<file path="config.mk">
export PLATFORM = asap7
export DESIGN_NAME = button_conditioner
export DESIGN_NICKNAME = d
export VERILOG_FILES = /design/src/rtl/button_conditioner.sv
export SDC_FILE = /design/constraint.sdc
export NUM_CORES = 1
export LEC_CHECK = 0
export BUFFER_PORTS_ARGS = -buffer_cell BUFx3_ASAP7_75t_R
export CAP_MARGIN = 10
export CORE_UTILIZATION = 64
export CORNER = TC
export CTS_BUF_LIST = BUFx8_ASAP7_75t_R
export CTS_CLUSTER_DIAMETER = 40
export DETAILED_ROUTE_END_ITERATION = 10
export GPL_ROUTABILITY_DRIVEN = 0
export GPL_TIMING_DRIVEN = 0
export PLACE_DENSITY = 0.88
export SETUP_SLACK_MARGIN = 20.0
export SKIP_CTS_REPAIR_TIMING = 1
export SYNTH_ARGS = -nofsm -noshare
export SYNTH_HDL_FRONTEND = slang
export SYNTH_SLANG_ARGS = --single-unit
</file>
<file path="constraint.sdc">
# times in ps, capacitances in fF
create_clock -name CLK -period 390 [get_ports CLK]
set_input_delay 0 -clock CLK [delete_from_list [all_inputs] [get_ports CLK]]
set_output_delay 0 -clock CLK [all_outputs]
set_load 0.5 [all_outputs]
</file>
<file path="src/rtl/button_conditioner.sv">
// button_conditioner: debounces four colour buttons and a start button, then
// turns the debounced colours into a single accepted press (IN / IN_VALID).
// A second colour showing up is reported with a one-cycle MULTI_ERR pulse.
//
// Build option: define BTN_SYNC_EN to put a two-flop synchronizer in front of
// every debouncer, which adds two cycles of latency. Without it the raw pins
// feed the debouncers directly.
module button_conditioner #(
    parameter int DEBOUNCE_CYCLES = 500000
) (
    input  logic       CLK,
    input  logic       RST,
    input  logic [3:0] BTN,
    input  logic       BTN_START,
    output logic [1:0] IN,
    output logic       IN_VALID,
    output logic       START_GAME,
    output logic       MULTI_ERR
);

    localparam int CNT_W = $clog2(DEBOUNCE_CYCLES + 1);
    // Count value seen on the last differing sample before a level flips.
    localparam logic [CNT_W-1:0] CNT_LAST = CNT_W'(DEBOUNCE_CYCLES - 1);
    localparam logic [CNT_W-1:0] CNT_ONE  = CNT_W'(1);

    typedef enum logic [1:0] {
        IDLE    = 2'd0,
        PRESSED = 2'd1,
        DRAIN   = 2'd2
    } state_t;

    // Bit 4 is the start button, bits 3:0 are the colours.
    logic [4:0] raw_bus;
    logic [4:0] level;

    assign raw_bus = {BTN_START, BTN};

    genvar gi;
    generate
        for (gi = 0; gi < 5; gi++) begin : g_chan
            logic sample;
            logic stable_reg;
            logic [CNT_W-1:0] cnt_reg;

`ifdef BTN_SYNC_EN
            logic meta_reg;
            logic sync_reg;

            // Two-flop synchronizer bringing the raw pin into the CLK domain.
            always_ff @(posedge CLK) begin
                if (RST) begin
                    meta_reg <= 1'b0;
                    sync_reg <= 1'b0;
                end else begin
                    meta_reg <= raw_bus[gi];
                    sync_reg <= meta_reg;
                end
            end

            assign sample = sync_reg;
`else
            assign sample = raw_bus[gi];
`endif

            // Debouncer: flip the stable level only after DEBOUNCE_CYCLES
            // consecutive samples disagree with it; any agreeing sample restarts.
            always_ff @(posedge CLK) begin
                if (RST) begin
                    stable_reg <= 1'b0;
                    cnt_reg    <= '0;
                end else if (sample == stable_reg) begin
                    cnt_reg <= '0;
                end else if (cnt_reg == CNT_LAST) begin
                    stable_reg <= ~stable_reg;
                    cnt_reg    <= '0;
                end else begin
                    cnt_reg <= cnt_reg + CNT_ONE;
                end
            end

            assign level[gi] = stable_reg;
        end
    endgenerate

    logic [3:0] colors;
    logic [3:0] prev_colors_reg;
    logic [3:0] cap_mask;
    logic [3:0] new_rise;
    logic [1:0] color_idx;
    logic       one_hot;
    logic       any_color;

    state_t     state_reg;
    logic [1:0] in_reg;
    logic       in_valid_reg;
    logic       start_game_reg;
    logic       multi_err_reg;

    assign colors    = level[3:0];
    assign any_color = |colors;
    // Clearing the lowest set bit leaves zero only when exactly one bit was set.
    assign one_hot   = any_color && ((colors & (colors - 4'd1)) == 4'd0);
    // Binary index of the set bit; only meaningful when one_hot holds.
    assign color_idx = {colors[3] | colors[2], colors[3] | colors[1]};
    assign cap_mask  = 4'b0001 << in_reg;
    // Colours that went high this cycle, ignoring the one already captured.
    assign new_rise  = colors & ~prev_colors_reg & ~cap_mask;

    // Colour press FSM plus the registered start level; the two share nothing.
    always_ff @(posedge CLK) begin
        if (RST) begin
            state_reg       <= IDLE;
            in_reg          <= 2'd0;
            in_valid_reg    <= 1'b0;
            start_game_reg  <= 1'b0;
            multi_err_reg   <= 1'b0;
            prev_colors_reg <= 4'd0;
        end else begin
            start_game_reg  <= level[4];
            prev_colors_reg <= colors;
            multi_err_reg   <= 1'b0;
            case (state_reg)
                IDLE: begin
                    if (one_hot) begin
                        in_reg       <= color_idx;
                        in_valid_reg <= 1'b1;
                        state_reg    <= PRESSED;
                    end else if (any_color) begin
                        multi_err_reg <= 1'b1;
                        state_reg     <= DRAIN;
                    end
                end
                PRESSED: begin
                    if (|new_rise) begin
                        multi_err_reg <= 1'b1;
                    end
                    if (!colors[in_reg]) begin
                        in_valid_reg <= 1'b0;
                        state_reg    <= any_color ? DRAIN : IDLE;
                    end
                end
                DRAIN: begin
                    if (!any_color) begin
                        state_reg <= IDLE;
                    end
                end
                default: begin
                    state_reg    <= IDLE;
                    in_valid_reg <= 1'b0;
                end
            endcase
        end
    end

    assign IN         = in_reg;
    assign IN_VALID   = in_valid_reg;
    assign START_GAME = start_game_reg;
    assign MULTI_ERR  = multi_err_reg;

endmodule

</file>
==> impl_metrics.env, run 1 <==
export IMPL_status="complete, no violations"
export IMPL_grt_overflow_total=0
export IMPL_dr_pass1_iters=3
export IMPL_critPathTopFamily="simple AND/OR/NAND/NOR gates"
export IMPL_io_buffers=11
export IMPL_hold_path_class="in -> reg"
export IMPL_fin_crit_sh_pct=83.7
export IMPL_cp_start_kind="register"
export IMPL_dp_hpwl_um=714
export IMPL_wl_per_cell_um=1.53
export IMPL_synth_cell_types=27
export IMPL_setup_viol=0
export IMPL_drv_slew=0
export IMPL_pin_count=12
export IMPL_postPlaceCellArea_um2=74.9
export IMPL_worst_path_largest_cell_delay_ps=69
export IMPL_layout_drive_gt1_share_pct=26.5
export IMPL_fin_crit_ps=326
export IMPL_n_antenna_cell=0
export IMPL_finalHoldViolCount=0
export IMPL_area_delta_synth_final_pct=8.34
export IMPL_criticalPathCategory="reg -> reg"
export IMPL_cap_viol_max_count=0
export IMPL_nets=571
export IMPL_max_freq_mhz=3070
export IMPL_stdcell_area_um2=77.7
export IMPL_htree_num_levels=3
export IMPL_die_area_um2=158
export IMPL_drc=0
export IMPL_place_ws_ps=60.4
export IMPL_cts_tree="done"
export IMPL_multi_input_area_um2=36.0
export IMPL_yosysTopAreaCell="DFFHQNx1"
export IMPL_cts_root_buf="BUFx8"
export IMPL_power_density_nw_per_um2=7290
export IMPL_crit_buf_inv=1
export IMPL_path_clk_slew_ps=20
export IMPL_seq_area_frac_synth_pct=45.1
export IMPL_synth_area_um2=71.7
export IMPL_largest_reg_flops=95
export IMPL_crit_chain="OR5x1 > BUFx3 > OR5x2 > OR3x1 > XOR2x2 > AND2x2"
export IMPL_grt_max_degree=19
export IMPL_first_global_vias=4172
export IMPL_vias=4458
export IMPL_relSlewSlack_pct=79.3
export IMPL_fin_ws_ps=63.8
export IMPL_skew_ps=3.78
export IMPL_grt_total_usage_pct=7.81
export IMPL_cp_max_fo=7
export IMPL_synthCells=535
export IMPL_floorplan_initialDensity_pct=66.4
export IMPL_tns_ps=0
export IMPL_vdd_drop_max_v=0.00537
export IMPL_cts_sinks=111
export IMPL_syn_num_nets=542
export IMPL_synth_top_area_share_pct=45.1
export IMPL_drt_iter0_markers=103
export IMPL_postRouteAntennaNets=0
export IMPL_p_leak_nw=71.9
export IMPL_synthTopCellsByCount="DFFHQNx1, AND3x1, NAND2x1"
export IMPL_yosysMostFrequentCell="DFFHQNx1"
export IMPL_required_ps=438
export IMPL_seq_area_um2=32.4
export IMPL_slowest_stage="DFFHQNx1"
export IMPL_die_h_um=12.6
export IMPL_arrival_ps=374
export IMPL_grt_pass1_wl_um=1720
export IMPL_wirelength_um=984
export IMPL_avgSynthCellArea_um2=0.134
export IMPL_synthArstFlopShare_pct=0
export IMPL_fp_row_count=38
export IMPL_rsz0062_at_grt="no"
export IMPL_ys_ff_latch=111
export IMPL_synth_area_leaders="DFFHQNx1, AND3x1, NAND2x1"
export IMPL_core_area_um2=108
export IMPL_die_x_um=12.6
export IMPL_clk_path_buf_depth=2
export IMPL_ys_warn_count=1
export IMPL_worst_pin_slew_ps=66.3
export IMPL_worstSetupEndpointType="register"
export IMPL_clk_latency_ps=57
export IMPL_viasPerCell=6.91
export IMPL_ys_dominant_reg_cell="DFFHQNx1"
export IMPL_fillers=540
export IMPL_cts_buffers=9
-- placed cells by master (no fill, tap or decap), drive strengths merged --
master | synthesis | layout
AND2 | 30 | 30
AND3 | 75 | 75
AND4 | 15 | 15
AND5 | 2 | 2
AO21 | 4 | 4
AO221 | 1 | 1
AO32 | 1 | 1
AOI211 | 3 | 3
BUF | 19 | 47
DFFHQN | 111 | 111
INV | 44 | 50
NAND2 | 57 | 57
NOR2 | 12 | 12
NOR3 | 2 | 2
OA21 | 1 | 1
OA211 | 13 | 13
OA31 | 1 | 1
OAI21 | 21 | 21
OR2 | 24 | 24
OR3 | 46 | 46
OR4 | 18 | 18
OR5 | 8 | 8
XNOR2 | 9 | 9
XOR2 | 18 | 18
-- path summary, 6_finish.rpt --
| kind | from | end | slack [ps] | cells after the start |
|---|---|---|---|---|
| hold reg to reg | g_chan[4].stable_reg | START_GAME | 63 | 1 |
| setup / recovery | g_chan[4].cnt_reg[0] | g_chan[4].cnt_reg[17] | 64 | 6 |
| hold / removal | BTN[2] | g_chan[2].stable_reg | 2 | 4 |
| setup reg to reg | g_chan[4].cnt_reg[0] | g_chan[4].cnt_reg[17] | 64 | 6 |
-- worst min-delay path, stage by stage --
cell	delay [ps]
BUFx2	15
BUFx3	18
AND2x2	19
OA21x2	22
-- logic make-up (layout without fill, tap and decap cells) --
logic type,Yosys count,after routing,synth area share (%)
compound gates,45,45,7.56
buf+inv,63,97,4.70
xor+xnor,27,27,6.04
simple gates,289,289,36.6
flops,111,111,45.1
-- stage by stage --
step	cells	total power [mW]	util [%]	hold WS, ps
after floorplan	535	0.364	-	19.4
after global placement	622	0.368	69.3	36.1
after detailed placement	622	0.368	69.3	36.8
after CTS	638	0.568	71.4	-25.9
after global routing	645	0.579	71.9	-0.124
final	645	0.566	71.9	2.49
-- report_power, final --
| group | total (mW) | switching, mW | internal (mW) |
|---|---|---|---|
| Clock | 0.211 | 0.116 | 0.0953 |
| Combinational | 0.0161 | 0.00817 | 0.00791 |
| Sequential | 0.339 | 0.00215 | 0.337 |
-- routing by layer --
layer	vias up	global-route usage, %	wire length [um]
M5	0	1.91	16
M3	148	15.9	509
M2	2408	17.5	401
M1	1888	-	-
M7	-	0	0
M6	0	0	0
M4	14	2.76	57
-- final cells by class --
class                      count  area share (%)
inverter                      44            2.48
multi-input combinational    361            46.3
clock inverter                 6           0.694
clock buffer                  10            2.25
tap                           76            2.85
sequential                   111            41.7
buffer                        19            1.86
timing repair buffer          18            1.90
No activity file was read; power rests on OpenSTA's default activity.
==> run 2: changes to the inputs <==
--- a/config.mk
+++ b/config.mk
@@ -7,14 +7,14 @@
 export LEC_CHECK = 0
 export BUFFER_PORTS_ARGS = -buffer_cell BUFx3_ASAP7_75t_R
 export CAP_MARGIN = 10
-export CORE_UTILIZATION = 64
+export CORE_UTILIZATION = 58
 export CORNER = TC
 export CTS_BUF_LIST = BUFx8_ASAP7_75t_R
 export CTS_CLUSTER_DIAMETER = 40
 export DETAILED_ROUTE_END_ITERATION = 10
 export GPL_ROUTABILITY_DRIVEN = 0
 export GPL_TIMING_DRIVEN = 0
-export PLACE_DENSITY = 0.88
+export PLACE_DENSITY = 0.85
 export SETUP_SLACK_MARGIN = 20.0
 export SKIP_CTS_REPAIR_TIMING = 1
 export SYNTH_ARGS = -nofsm -noshare
==> constraint.sdc (replaced) <==
# times in ps, capacitances in fF
create_clock -name CLK -period 279 [get_ports CLK]
set_input_delay 0 -clock CLK [delete_from_list [all_inputs] [get_ports CLK]]
set_output_delay 0 -clock CLK [all_outputs]
set_load 0.5 [all_outputs]
==> run 2 against run 1 <==
Effect of this change: the flow now finishes with violations (negative setup slack); largest cell class unchanged; final area up 9.0%; cell count up 9.6%; critical path type unchanged; die area up 8.7%; count of clock-buffer cells in the layout unchanged; sequential share of layout area down 3.5 points; utilization down 1.1 points; critical endpoint is now g_chan[4].cnt_reg[14].
==> impl_metrics.env, run 2 (synthesis gave the netlist of run 1 again) <==
export IMPL_wirelength_um=1120
export IMPL_drv_slew=0
export IMPL_total_power_mw=0.786
export IMPL_fin_crit_ps=319
export IMPL_grt_pass1_wl_um=1710
export IMPL_fin_ws_ps=-40.2
export IMPL_cp_start_kind="register"
export IMPL_htree_num_levels=3
export IMPL_dr_pass1_iters=4
export IMPL_critPathTopFamily="simple AND/OR/NAND/NOR gates"
export IMPL_nets=629
export IMPL_fillers=520
export IMPL_worst_path_largest_cell_delay_ps=65
export IMPL_p_leak_nw=87.3
export IMPL_die_area_um2=172
export IMPL_pin_count=12
export IMPL_cts_buffers=9
export IMPL_layout_common_cells="DFFHQNx1, AND3x1, BUFx3"
export IMPL_largest_reg_flops=95
export IMPL_worstSetupEndpointType="register"
export IMPL_skew_ps=4.87
export IMPL_vdd_drop_max_v=0.0105
export IMPL_path_clk_slew_ps=19
export IMPL_cp_max_fo=5
export IMPL_final_common_cell="DFFHQNx1"
export IMPL_rsz0062_at_grt="yes"
export IMPL_wl_per_cell_um=1.59
export IMPL_seq_power_share_pct=60.3
export IMPL_finalHoldViolCount=0
export IMPL_required_ps=325
export IMPL_vias=4769
export IMPL_p_sw_share_pct=21.2
export IMPL_cts_root_buf="BUFx8"
export IMPL_floorplan_initialDensity_pct=60.0
export IMPL_drc=0
export IMPL_combPwrFrac_pct=4.5
export IMPL_clk_latency_ps=57
export IMPL_status="complete, but fails checks"
export IMPL_postPlaceCellArea_um2=75.5
export IMPL_violations="negative setup slack"
export IMPL_post_place_cells=626
export IMPL_hold_path_class="in -> reg"
export IMPL_grt_max_degree=17
export IMPL_postRouteAntennaNets=0
export IMPL_cts_tree="done"
export IMPL_criticalPathCategory="reg -> reg"
export IMPL_power_internal_mw=0.619
export IMPL_cap_viol_max_count=0
export IMPL_power_frac_clock_pct=35.2
export IMPL_first_global_vias=4184
export IMPL_fp_row_count=40
export IMPL_cts_sinks=111
export IMPL_grt_overflow_total=0
export IMPL_grt_total_usage_pct=7.21
export IMPL_die_x_um=13.1
export IMPL_setup_viol=28
export IMPL_stdcell_area_um2=84.7
export IMPL_switching_power_mw=0.167
export IMPL_area_delta_synth_final_pct=18.1
export IMPL_viasPerCell=6.75
export IMPL_core_area_um2=120
export IMPL_instances_no_fill=707
export IMPL_relSlewSlack_pct=79.8
export IMPL_io_buffers=11
export IMPL_arrival_ps=365
export IMPL_cpMostUsedCell="BUFx3"
export IMPL_crit_chain="OR5x1 > BUFx3 > OR5x2 > BUFx3 > OR3x1 > NAND2x1 > AND3x1"
export IMPL_max_freq_mhz=3130
export IMPL_crit_buf_inv=2
export IMPL_n_antenna_cell=0
export IMPL_slowest_stage="DFFHQNx1"
export IMPL_layout_drive_gt1_share_pct=34.8
export IMPL_die_h_um=13.1
export IMPL_postLayoutCoreUtil_pct=70.9
export IMPL_fin_crit_sh_pct=114
export IMPL_dp_hpwl_um=715
export IMPL_clk_path_buf_depth=2
export IMPL_power_density_nw_per_um2=9280
export IMPL_worst_pin_slew_ps=64.5
export IMPL_drt_iter0_markers=40
==> run 2: metrics by stage <==
step	setup TNS, ps	hold WS [ps]	setup slack (ps)
floorplan	-244	19.4	-32.8
global placement	-501	36.2	-41.9
detailed placement	-573	36.5	-43.2
CTS	-601	-26.5	-43.7
global route	-726	2.49	-47.3
finish	-499	4.48	-40.2
==> run 2: layout make-up <==
class                      instances  area, um2  area share [%]
buffer                            19       2.07            2.44
tap                               80       2.33            2.75
multi-input combinational        361       36.7            43.3
timing repair buffer              76       7.22            8.52
clock buffer                      10       1.75            2.07
clock inverter                     6      0.335           0.396
inverter                          44       1.95            2.31
sequential                       111       32.4            38.2
==> run 2: path summary, 6_finish.rpt <==
check,cells after the start,from,to,slack [ps]
setup / recovery,7,g_chan[4].cnt_reg[0],g_chan[4].cnt_reg[14],-40
hold / removal,4,BTN[2],g_chan[2].stable_reg,4
setup reg to reg,7,g_chan[4].cnt_reg[0],g_chan[4].cnt_reg[14],-40
hold reg to reg,1,g_chan[4].stable_reg,START_GAME,59
==> run 2: power by group through the flow <==
stage          logic (mW)  registers (mW)  clock network, mW
2_1_floorplan      0.0176           0.493                  0
3_3_place_gp       0.0219           0.493                  0
3_5_place_dp       0.0222           0.493                  0
4_1_cts            0.0223           0.475              0.281
5_1_grt            0.0368           0.474              0.292
6_report           0.0353           0.474              0.277
==> run 2: worst reg2reg max path, stage by stage (launching register included) <==
cell      delay (ps)
DFFHQNx1          65
OR5x1             54
BUFx3             25
OR5x2             65
BUFx3             27
OR3x1             34
NAND2x1           13
AND3x1            26
==> run 2: routing by layer <==
| metal | GRT usage [%] | vias up | wire length (um) |
|---|---|---|---|
| M4 | 2.76 | 16 | 63 |
| M2 | 15.6 | 2586 | 445 |
| M5 | 1.77 | 0 | 14 |
| M7 | 0 | - | 0 |
| M6 | 0 | 0 | 0 |
| M3 | 14.9 | 164 | 600 |
| M1 | - | 2003 | - |
